`config.mk`:
```
export PLATFORM = asap7
export DESIGN_NAME = word_uart_tx_flat
export DESIGN_NICKNAME = d
export VERILOG_FILES = /design/src/rtl/word_uart_tx_if.sv /design/src/rtl/word_uart_tx.sv /design/src/flat_wrapper.sv
export SDC_FILE = /design/constraint.sdc
export NUM_CORES = 1
export LEC_CHECK = 0
export BUFFER_PORTS_ARGS = -buffer_cell BUFx2_ASAP7_75t_R
export CORE_MARGIN = 1
export CORE_UTILIZATION = 35
export CORNER = BC
export DETAILED_ROUTE_END_ITERATION = 12
export PLACE_DENSITY = 0.64
export SYNTH_ARGS = -nofsm -noshare
export SYNTH_HDL_FRONTEND = slang
export SYNTH_SLANG_ARGS = --single-unit
```
`constraint.sdc`:
```
# times in ps, capacitances in fF
create_clock -name clk -period 800 [get_ports clk]
set_clock_uncertainty 20 [all_clocks]
set_input_delay 80 -clock clk [delete_from_list [all_inputs] [get_ports clk]]
set_output_delay 80 -clock clk [all_outputs]
set_load 2 [all_outputs]
```
`src/rtl/word_uart_tx_if.sv`:
```
// word_uart_tx_if: word handshake and serial line status for word_uart_tx.
// The master supplies 32-bit words and the slave serializes them.
`default_nettype none

interface word_uart_tx_if;
  logic [31:0] tx_data;
  logic        tx_valid;
  logic        tx_ready;
  logic        tx_out;
  logic        tx_busy;
  logic        tx_done;

  modport master (
    output tx_data, tx_valid,
    input  tx_ready, tx_out, tx_busy, tx_done
  );

  modport slave (
    input  tx_data, tx_valid,
    output tx_ready, tx_out, tx_busy, tx_done
  );
endinterface

`default_nettype wire

```
`src/rtl/word_uart_tx.sv`:
```
// word_uart_tx: sends a 32-bit word as four back-to-back 8N1 UART frames.
// Revision 1.0
`default_nettype none

module word_uart_tx #(
  parameter int CLKS_PER_BIT   = 868,
  parameter bit MSB_BYTE_FIRST = 1'b0
) (
  input  logic           clk,
  input  logic           reset,
  word_uart_tx_if.slave  bus
);

  localparam int BAUD_W = (CLKS_PER_BIT > 2) ? $clog2(CLKS_PER_BIT) : 1;
  localparam logic [BAUD_W-1:0] BAUD_LAST = BAUD_W'(CLKS_PER_BIT - 1);

  typedef enum logic [1:0] {
    IDLE  = 2'd0,
    START = 2'd1,
    DATA  = 2'd2,
    STOP  = 2'd3
  } state_t;

  state_t            state, state_nxt;
  logic [BAUD_W-1:0] baud, baud_nxt;
  logic [2:0]        bit_idx, bit_nxt;
  logic [1:0]        byte_idx, byte_nxt;
  logic [31:0]       hold, hold_nxt;
  logic              line, line_nxt;
  logic              done, done_nxt;
  logic              baud_end;
  logic [1:0]        byte_sel;
  logic [7:0]        cur_byte;

  assign baud_end = (baud == BAUD_LAST);

  always_ff @(posedge clk) begin
    if (reset) begin
      state    <= IDLE;
      baud     <= '0;
      bit_idx  <= '0;
      byte_idx <= '0;
      hold     <= '0;
      line     <= 1'b1;
      done     <= 1'b0;
    end else begin
      state    <= state_nxt;
      baud     <= baud_nxt;
      bit_idx  <= bit_nxt;
      byte_idx <= byte_nxt;
      hold     <= hold_nxt;
      line     <= line_nxt;
      done     <= done_nxt;
    end
  end

  always_comb begin
    state_nxt = state;
    baud_nxt  = baud;
    bit_nxt   = bit_idx;
    byte_nxt  = byte_idx;
    hold_nxt  = hold;
    done_nxt  = 1'b0;
    case (state)
      IDLE: begin
        if (bus.tx_valid) begin
          hold_nxt  = bus.tx_data;
          byte_nxt  = 2'd0;
          bit_nxt   = 3'd0;
          baud_nxt  = '0;
          state_nxt = START;
        end
      end
      START: begin
        if (baud_end) begin
          baud_nxt  = '0;
          bit_nxt   = 3'd0;
          state_nxt = DATA;
        end else begin
          baud_nxt = baud + 1'b1;
        end
      end
      DATA: begin
        if (baud_end) begin
          baud_nxt = '0;
          if (bit_idx == 3'd7) begin
            state_nxt = STOP;
          end else begin
            bit_nxt = bit_idx + 3'd1;
          end
        end else begin
          baud_nxt = baud + 1'b1;
        end
      end
      STOP: begin
        if (baud_end) begin
          baud_nxt = '0;
          if (byte_idx == 2'd3) begin
            state_nxt = IDLE;
            done_nxt  = 1'b1;
          end else begin
            byte_nxt  = byte_idx + 2'd1;
            bit_nxt   = 3'd0;
            state_nxt = START;
          end
        end else begin
          baud_nxt = baud + 1'b1;
        end
      end
      default: state_nxt = IDLE;
    endcase
  end

  // The line level is computed from next-state values so tx_out itself is a flop.
  always_comb begin
    byte_sel = MSB_BYTE_FIRST ? (2'd3 - byte_nxt) : byte_nxt;
    case (byte_sel)
      2'd0:    cur_byte = hold_nxt[7:0];
      2'd1:    cur_byte = hold_nxt[15:8];
      2'd2:    cur_byte = hold_nxt[23:16];
      default: cur_byte = hold_nxt[31:24];
    endcase
    case (state_nxt)
      START:   line_nxt = 1'b0;
      DATA:    line_nxt = cur_byte[bit_nxt];
      default: line_nxt = 1'b1;
    endcase
  end

  assign bus.tx_ready = (state == IDLE) && !reset;
  assign bus.tx_busy  = (state != IDLE);
  assign bus.tx_out   = line;
  assign bus.tx_done  = done;

endmodule

`default_nettype wire

```
`src/flat_wrapper.sv`:
```
// flat-port wrapper written by rule: the top's interface ports become plain ports
module word_uart_tx_flat 
#(
  parameter int CLKS_PER_BIT   = 868,
  parameter bit MSB_BYTE_FIRST = 1'b0
)
  (clk, reset, bus_tx_data, bus_tx_valid, bus_tx_ready, bus_tx_out, bus_tx_busy, bus_tx_done);
  word_uart_tx_if bus_i ();
  input  logic clk;
  input  logic reset;
  input wire logic [$bits(bus_i.tx_data)-1:0] bus_tx_data;
  input wire logic [$bits(bus_i.tx_valid)-1:0] bus_tx_valid;
  output wire logic [$bits(bus_i.tx_ready)-1:0] bus_tx_ready;
  output wire logic [$bits(bus_i.tx_out)-1:0] bus_tx_out;
  output wire logic [$bits(bus_i.tx_busy)-1:0] bus_tx_busy;
  output wire logic [$bits(bus_i.tx_done)-1:0] bus_tx_done;
  assign bus_i.tx_data = bus_tx_data;
  assign bus_i.tx_valid = bus_tx_valid;
  assign bus_tx_ready = bus_i.tx_ready;
  assign bus_tx_out = bus_i.tx_out;
  assign bus_tx_busy = bus_i.tx_busy;
  assign bus_tx_done = bus_i.tx_done;
  word_uart_tx #(.CLKS_PER_BIT(CLKS_PER_BIT), .MSB_BYTE_FIRST(MSB_BYTE_FIRST)) u_core (.clk(clk), .reset(reset), .bus(bus_i));
endmodule
```
==> results of run 1 <==
## worst min-delay path, cell delays in order, from the launching register on
cell	delay, ps
DFFHQNx1	39
NAND2x1	8
AND3x1	12
## routing by layer
metal / GRT usage, % / vias up
M1: - / 1211
M2: 15.1 / 1652
M4: 1.92 / 26
M5: 1.59 / 0
M6: 0 / 0
M3: 12.0 / 142
M7: 0 / -
## path summary, 6_finish.rpt
path	end	from	depth (start not counted)	slack, ps
worst min-delay path	u_core.hold[16]$_SDFF_PP0_	u_core.hold[16]$_SDFF_PP0_	2	25
worst min register to register	u_core.hold[16]$_SDFF_PP0_	u_core.hold[16]$_SDFF_PP0_	2	25
worst max register to register	u_core.bus.tx_out$_SDFF_PP1_	u_core.state[1]$_SDFF_PP0_	9	416
worst max-delay path	u_core.bus.tx_out$_SDFF_PP1_	u_core.state[1]$_SDFF_PP0_	9	416
## state kept, by name, summed over array words and instances (netlist names)
name / flops
u_core.baud: 10
u_core.bit_idx: 3
u_core.byte_idx: 2
u_core.bus.tx_out: 1
u_core.hold: 32
u_core.state: 2
u_core.bus.tx_done: 1
## cell families after synthesis
group           share of synthesized area, %
buf+inv                                 6.63
flops                                   35.6
simple gates                            31.1
xor+xnor                               0.384
compound gates                          26.3
## cell usage in the layout (no fill, tap or decap), types with 2 or more instances in the layout
cell type and count:
AND2x2 11, AND3x1 8, AND4x1 7, AND4x2 2
AND5x1 4, AO211x2 3, AO21x1 22, AO221x1 3
AOI211x1 2, AOI21x1 10, BUFx2 38, BUFx4 5
DFFHQNx1 51, INVx1 20, INVx2 2, NAND2x1 35
NOR2x1 29, OA211x2 31, OA21x2 5, OA221x2 2
OAI21x1 4, OAI22x1 6, OR2x2 18, OR3x1 9
OR4x1 9, OR5x1 4
## stage by stage
stage | area [um^2] | cells | hold slack (ps)
6_report | 46.3 | 431 | 24.7
5_1_grt | 46.3 | 431 | 27.4
4_1_cts | 46.3 | 431 | 24.9
3_5_place_dp | 45.3 | 424 | 23.9
3_3_place_gp | 45.3 | 424 | 23.9
2_1_floorplan | 41.8 | 326 | 22.8
## power groups by stage
| stage | clock (uW) | combinational [uW] | sequential [uW] |
|---|---|---|---|
| after CTS | 65.1 | 39.9 | 107 |
| after global routing | 67.2 | 41.8 | 107 |
| after floorplan | 0 | 33.3 | 110 |
| after detailed placement | 0 | 39.7 | 110 |
| after global placement | 0 | 39.4 | 110 |
| final | 64.1 | 39.7 | 107 |
## cell type report
cell class | instances | area (um^2) | area share (%)
repair buffers | 39 | 2.86 | 6.17
well taps | 80 | 2.33 | 5.03
flip-flops and latches | 51 | 14.9 | 32.1
clock inverters | 1 | 0.0729 | 0.157
multi-input cells | 232 | 24.3 | 52.4
inverters | 22 | 0.991 | 2.14
clock buffers | 6 | 0.948 | 2.04
==> impl_metrics.tcl, run 1 <==
set metrics [dict create \
    nFillCells 611 \
    worstSetupStartpointType "register" \
    syn-cell-area_um2 41.8 \
    pin_count 39 \
    setup_tns_ps 0 \
    grt_pass1_wl_mm 1.35 \
    yosys.area.top_type "DFFHQNx1" \
    async_flop_share_pct 0 \
    max_stage_delay_ps 66 \
    synthToLayoutAreaGrowth_pct 10.9 \
    cp_slowest_cell "NAND3x2" \
    pwr-share-clk_pct 30.5 \
    htree_levels 2 \
    worst_setup_path_end_kind "register" \
    cp_data_required_time_ps 825 \
    cts_buffer_depth 2 \
    syn_area_per_cell_um2 0.128 \
    yosysSeqAreaShare_pct 35.6 \
    synth_cell_types 35 \
    via_per_inst 7.03 \
    cap_violations 0 \
    routed_wl_um 846 \
    wl_m4_um 64 \
    cp_num_buf_inv 1 \
    yosysMostFrequentCell "DFFHQNx1" \
    clkTransAtPathRegs_ps 22 \
    clock_latency_ps 44 \
    cts_inserted_buffers 5 \
    drc_errors 0 \
    grt_pass1_vias 2819 \
    dr.pass1.iters 4 \
    track_usage_pct 6.26 \
    ys.flop_type "DFFHQNx1" \
    cts_hold_buf 0 \
    post_drt_wl_per_cell_um 1.96 \
    irDropWorstVdd_mv 1.37 \
    drtIter0Drc 73 \
    max_freq_mhz 2600 \
    p_per_area_nw_per_um2 4540 \
    drtAntennaViolNets 0 \
    switching_share_pct 26.7 \
    crit_type "reg2reg" \
    switching_power_uw 56.2 \
    netlist_top_cells_area "DFFHQNx1 (36%), OA211x2 (8.7%), NAND2x1 (7.3%)" \
    synthDominantCellAreaShare_pct 35.6 \
    place_ws_ps 385 \
    period_share_pct 48.0 \
    crit_fanout 41 \
    synthTopCellsByCount "DFFHQNx1 (51), NAND2x1 (35), OA211x2 (31), NOR2x1 (29), AO21x1 (22)" \
    clock-root-buffer "BUFx4" \
    utilization_pct 39.5 \
    dpl.hpwl_um 630 \
    coreArea_um2 117 \
    hold_class "reg2reg" \
    status "complete, no violations" \
    seqPwrFrac_pct 50.7 \
    setup_viol 0 \
    tightestPinTransition_ps 140 \
    synth_seq_cells 51 \
    final_nets 386 \
    arrival_ps 409 \
    die_h_um 12.9 \
    pwr-share-comb_pct 18.9 \
    drv_slew 0 \
    row_count 40 \
    cts_tree "done" \
    design_power_total_uw 211 \
    grt_max_degree 42 \
    yosysWarnings 1 \
    postCtsResizedCells 0 \
    cp_top_family "simple AND/OR/NAND/NOR gates" \
    routed.top_layer "M5" \
    io_buffer_count 38 \
    postCtsSetupBuffers 0 \
    cts.sinks 51 \
    internal_power_uw 154 \
    power.leakage_uw 0.0275 \
    grt-ovfl-total 0 \
    synthCells 326 \
    crit_chain "NAND3x2 -> BUFx3 -> OA21x2 -> AOI21x1 -> OA211x2 -> OR4x1 -> OA221x2 -> OR4x1 -> OA211x2" \
    setup_slack_ps 416 \
    wl_m3_um 398 \
    num_vias 3031 \
    grt_setup_unrepaired "no" \
    drive_above_1_share_pct 35.3 \
    fp.dieW_um 12.9 \
    die-area_um2 167 \
    diodes 0 \
    finalCriticalPeriod_ps 384 \
    syn_nets 361 \
    routedLengthm2_um 365 \
    initial_utilization_pct 35.6 \
    hold_viol_final 0 \
    place_congestion 0.587 \
    maxSlewHeadroom_pct 56.2 \
]
Note: power is estimated with default switching activity, not from simulation.
==> run 2: changes to the inputs <==
Settings changed: ABC_AREA set to 1.
Clock period 800 ps to 355 ps, I/O delays scaled along.
==> impl_metrics.tcl, run 2 <==
set metrics [dict create \
    hp-start "bus_tx_data[24]" \
    cp_data_required_time_ps 381 \
    cts.sinks 51 \
    die_h_um 13.0 \
    cp_common_cell "OAI21x1" \
    synth_seq_cells 51 \
    tightestPinTransition_ps 88.9 \
    postCtsSetupBuffers 0 \
    drive_above_1_share_pct 32.7 \
    syn-cell-area_um2 42.3 \
    cts_tree "done" \
    crit_chain "AND3x1 -> INVx5 -> AO21x1 -> OAI21x1 -> NOR2x2 -> NAND2x1 -> NAND2x1 -> OAI21x1 -> AOI21x1 -> OAI21x1 -> AOI21x1" \
    routed_wl_um 765 \
    final_cells 502 \
    crit_type "reg2reg" \
    reg2reg_to "u_core.bus.tx_out$_SDFF_PP1_" \
    whs_endpoint "u_core.hold[24]$_SDFF_PP0_" \
    power.leakage_uw 0.0299 \
    drtIter0Drc 66 \
    grt-ovfl-total 0 \
    whs_ps 1.92 \
    clock_latency_ps 45 \
    synthCells 349 \
    regMostFlops "u_core.hold" \
    synthDominantCellAreaShare_pct 35.2 \
    setup_tns_ps 0 \
    dp_cells 456 \
    drtAntennaViolNets 0 \
    final_cell_mix "BUFx2 (76), NOR2x1 (61), DFFHQNx1 (51), AO21x1 (44), INVx1 (37)" \
    grt_max_degree 41 \
    initial_utilization_pct 35.7 \
    finalCriticalPeriod_ps 303 \
    hold_viol_final 0 \
    placed_area_um2 46.4 \
    yosysSeqAreaShare_pct 35.2 \
    arrival_ps 329 \
    grt_setup_unrepaired "no" \
    diodes 0 \
    clock-root-buffer "BUFx4" \
    ys.flop_type "DFFHQNx1" \
    yosysWarnings 1 \
    grt_pass1_wl_mm 1.31 \
    p_per_area_nw_per_um2 10100 \
    yosys.area.top_type "DFFHQNx1" \
    cts_inserted_buffers 5 \
    row_count 40 \
    worst_setup_path_end_kind "register" \
    yosysMostFrequentCell "NOR2x1" \
    hold_depth 3 \
    stdcell_area_um2 50.7 \
    place_congestion 0.543 \
    cp_slowest_cell "DFFHQNx1" \
    max_freq_mhz 3310 \
    r2r-start "u_core.state[1]$_SDFF_PP0_" \
    track_usage_pct 6.01 \
    pin_count 39 \
    post_drt_wl_per_cell_um 1.52 \
    syn_nets 384 \
    die-area_um2 169 \
    period_share_pct 85.2 \
    async_flop_share_pct 0 \
    synthToLayoutAreaGrowth_pct 19.9 \
    synth_cell_types 26 \
    drv_slew 0 \
    dpl.hpwl_um 576 \
    worstSetupStartpointType "register" \
    synthTopCellsByCount "NOR2x1 (61), DFFHQNx1 (51), AO21x1 (44), INVx1 (37), AND2x2 (33)" \
    irDropWorstVdd_mv 4.39 \
    setup_viol 0 \
    largest_reg_flops 32 \
    top_regs "u_core.hold x32, u_core.baud x10, u_core.bit_idx x3" \
    fp.dieW_um 13.0 \
    maxSlewHeadroom_pct 72.2 \
    max_stage_delay_ps 59 \
    reg2reg_slack_ps 52 \
    status "complete, no violations" \
    via_per_inst 5.96 \
    cts_buffer_depth 2 \
    num_vias 2990 \
    final_nets 456 \
    dr.pass1.iters 3 \
    clkTransAtPathRegs_ps 23 \
    cap_violations 0 \
    crit_fanout 17 \
    drc_errors 0 \
    htree_levels 2 \
    hold_class "in2reg" \
    syn_area_per_cell_um2 0.121 \
    io_buffer_count 38 \
    grt_pass1_vias 3000 \
    coreArea_um2 118 \
    final_common_cell "BUFx2" \
    r2r_cells 11 \
    netlist_top_cells_area "DFFHQNx1 (35%), NOR2x1 (13%), AO21x1 (9.1%)" \
]
==> run 2: changes by cell type after synthesis, moves of 6 or more <==
cell	change
NOR2x1	+32
OA211x2	-23
AND2x2	+22
AO21x1	+22
OR2x2	-18
INVx1	+17
OR3x1	-9
NAND2x1	-8
OAI21x1	+7
OR4x1	-7
NOR3x1	+6
==> run 2: repair_timing <==
| item | in CTS | in global routing |
|---|---|---|
| gates resized for setup | 0 | 0 |
| hold endpoints to repair | 35 | 0 |
| hold buffers | 38 | 0 |
==> run 2: metrics by stage <==
step	setup slack [ps]	total power (uW)	util [%]
floorplan	79.9	305	-
global placement	54.4	318	39.2
detailed placement	48.5	318	39.2
CTS	54.2	514	42.8
global route	40.8	524	42.8
finish	52.5	511	42.8
==> run 2: worst max path at each step <==
stage / start / to / slack (ps) / depth (start not counted)
after floorplan: u_core.baud[6]$_SDFFE_PP0P_ / u_core.bus.tx_out$_SDFF_PP1_ / 80 / 14
after global placement: u_core.state[0]$_SDFF_PP0_ / u_core.bus.tx_out$_SDFF_PP1_ / 54 / 11
after detailed placement: u_core.state[1]$_SDFF_PP0_ / u_core.bus.tx_out$_SDFF_PP1_ / 49 / 11
after CTS: u_core.state[1]$_SDFF_PP0_ / u_core.bus.tx_out$_SDFF_PP1_ / 54 / 11
after global routing: u_core.state[1]$_SDFF_PP0_ / u_core.bus.tx_out$_SDFF_PP1_ / 41 / 12
final: u_core.state[1]$_SDFF_PP0_ / u_core.bus.tx_out$_SDFF_PP1_ / 52 / 11
==> run 2: area by class of cell <==
class	instances	area, um^2
inverters	38	1.72
fillers	606	67.7
well taps	80	2.33
clock buffers	7	1.39
flip-flops and latches	51	14.9
multi-input cells	246	24.5
clock inverters	1	0.117
repair buffers	79	5.80
==> run 2: routing by layer <==
| metal | routed length (um) | GRT usage, % | share of wire, % |
|---|---|---|---|
| M7 | 0 | 0 | 0 |
| M6 | 0 | 0 | 0 |
| M5 | 27 | 2.03 | 3.5 |
| M4 | 41 | 2.20 | 5.4 |
| M3 | 350 | 11.5 | 46 |
| M2 | 345 | 13.7 | 45 |
==> run 2: cells by family (layout without fill, tap and decap cells) <==
logic type | count (synthesis) | count (layout) | share of synthesized area [%]
AOI/OAI and AO/OA | 94 | 94 | 23.6
buffers and inverters | 52 | 125 | 7.00
DFF | 51 | 51 | 35.2
and+or+nand+nor | 152 | 152 | 34.2
==> run 2: where the power goes <==
part | switching, uW | internal (uW)
Combinational | 44.1 | 42.7
Clock | 80.3 | 112
Sequential | 4.97 | 227
==> run 2: critical path: cells and delay by family (launching register included) <==
family / cells / cell delay (ps)
compound gates: 6 / 107
simple gates: 4 / 92
flops: 1 / 59
buf+inv: 1 / 17
==> run 3: changes to the inputs <==
Settings changed: ABC_AREA 1 to unset.
==> impl_metrics.tcl, run 3 (same netlist as run 1, synthesis figures left out) <==
set metrics [dict create \
    clkTransAtPathRegs_ps 22 \
    irDropWorstVdd_mv 2.65 \
    setup_tns_ps 0 \
    cap_violations 0 \
    drive_above_1_share_pct 42.4 \
    reg2reg_to "u_core.bus.tx_out$_SDFF_PP1_" \
    cts_hold_buf 31 \
    hold_viol_final 0 \
    drtAntennaViolNets 0 \
    grt_pass1_vias 2966 \
    drc_errors 0 \
    cp_num_buf_inv 1 \
    clock-root-buffer "BUFx4" \
    place_congestion 0.589 \
    dr.pass1.iters 2 \
    hold_depth 4 \
    dpl.hpwl_um 630 \
    cp.depth 8 \
    setup_viol 0 \
    cts_buffer_depth 2 \
    crit_fanout 8 \
    crit_type "reg2reg" \
    via_per_inst 6.68 \
    tightestPinTransition_ps 134 \
    r2r-start "u_core.state[0]$_SDFF_PP0_" \
    cp-startpoint "u_core.state[0]$_SDFF_PP0_" \
    io_buffer_count 38 \
    r2r_cells 8 \
    drtIter0Drc 93 \
    final_common_cell "BUFx2" \
    finalCriticalPeriod_ps 315 \
    cp_data_required_time_ps 380 \
    power.leakage_uw 0.0295 \
    cp_slowest_cell "DFFHQNx1" \
    max_stage_delay_ps 60 \
    routed_wl_um 865 \
    post_drt_wl_per_cell_um 1.82 \
    crit_chain "INVx2 -> AND4x1 -> AOI211x1 -> OA211x2 -> OR4x1 -> OA221x2 -> OR4x1 -> OA211x2" \
    status "complete, no violations" \
    period_share_pct 88.7 \
    coreArea_um2 117 \
    cts_inserted_buffers 5 \
    max_freq_mhz 3180 \
    worstSetupStartpointType "register" \
    row_count 40 \
    whs_ps 0.372 \
    drv_slew 0 \
    regMostFlops "u_core.hold" \
    pin_count 39 \
    cts_tree "done" \
    top_regs "u_core.hold x32, u_core.baud x10, u_core.bit_idx x3" \
    hold_class "in2reg" \
    clock_latency_ps 44 \
    worst_setup_path_end_kind "register" \
    final_cell_mix "BUFx2 (75), DFFHQNx1 (51), NAND2x1 (35), OA211x2 (31), NOR2x1 (29)" \
    num_vias 3166 \
    fp.dieW_um 12.9 \
    synthToLayoutAreaGrowth_pct 18.1 \
    p_per_area_nw_per_um2 9230 \
    grt-ovfl-total 0 \
    postCtsResizedCells 0 \
    initial_utilization_pct 35.6 \
    cts.sinks 51 \
    grt_pass1_wl_mm 1.37 \
    largest_reg_flops 32 \
    die_h_um 12.9 \
    grt_setup_unrepaired "no" \
    critPathCapture "u_core.bus.tx_out$_SDFF_PP1_" \
    htree_levels 2 \
    final_nets 429 \
    die-area_um2 167 \
    diodes 0 \
    maxSlewHeadroom_pct 58.1 \
    cp_top_family "compound AO/OA/AOI/OAI gates" \
    track_usage_pct 6.31 \
    postCtsSetupBuffers 0 \
    grt_max_degree 40 \
    arrival_ps 340 \
    reg2reg_slack_ps 40 \
]
run 3: worst min-delay path by stage:
stage,start,endpoint
after floorplan,reset,u_core.state[1]$_SDFF_PP0_
after global placement,u_core.hold[20]$_SDFF_PP0_,u_core.hold[20]$_SDFF_PP0_
after detailed placement,u_core.hold[18]$_SDFF_PP0_,u_core.hold[18]$_SDFF_PP0_
after CTS,bus_tx_data[19],u_core.hold[19]$_SDFF_PP0_
after global routing,bus_tx_data[27],u_core.hold[27]$_SDFF_PP0_
final,bus_tx_data[19],u_core.hold[19]$_SDFF_PP0_
run 3: worst min-delay path, cell delays in order:
cell and delay (ps):
BUFx2 11, NOR2x1 7, AO21x1 16, NOR2x1 8
run 3: final cells by class:
type	count	area (um^2)
flip-flops and latches	51	14.9
clock inverters	1	0.117
clock buffers	6	0.627
inverters	22	0.991
well taps	80	2.33
repair buffers	82	6.14
fillers	586	67.9
multi-input cells	232	24.3
run 3: power by group:
| part | leakage (uW) | switching, uW | internal [uW] |
|---|---|---|---|
| Sequential | 0.00825 | 8.00 | 232 |
| Clock | 0.000565 | 71.8 | 43.7 |
| Combinational | 0.0207 | 49.7 | 50.2 |
run 3: through the flow:
step                      cells  power, uW  setup slack (ps)  instance area (um^2)  util [%]
after floorplan             326        322              63.2                  41.8         -
after global placement      430        340              42.4                  45.9      39.2
after detailed placement    430        340              37.5                  45.9      39.2
after CTS                   468        456              43.3                  48.9      41.7
after global routing        474        468              33.5                  49.4      42.1
final                       474        456              40.2                  49.4      42.1
run 3: per-layer routing:
layer	wire length [um]	GRT usage, %
M2	360	15.1
M6	0	0
M4	77	1.83
M5	20	1.64
M3	406	12.2
M7	0	0
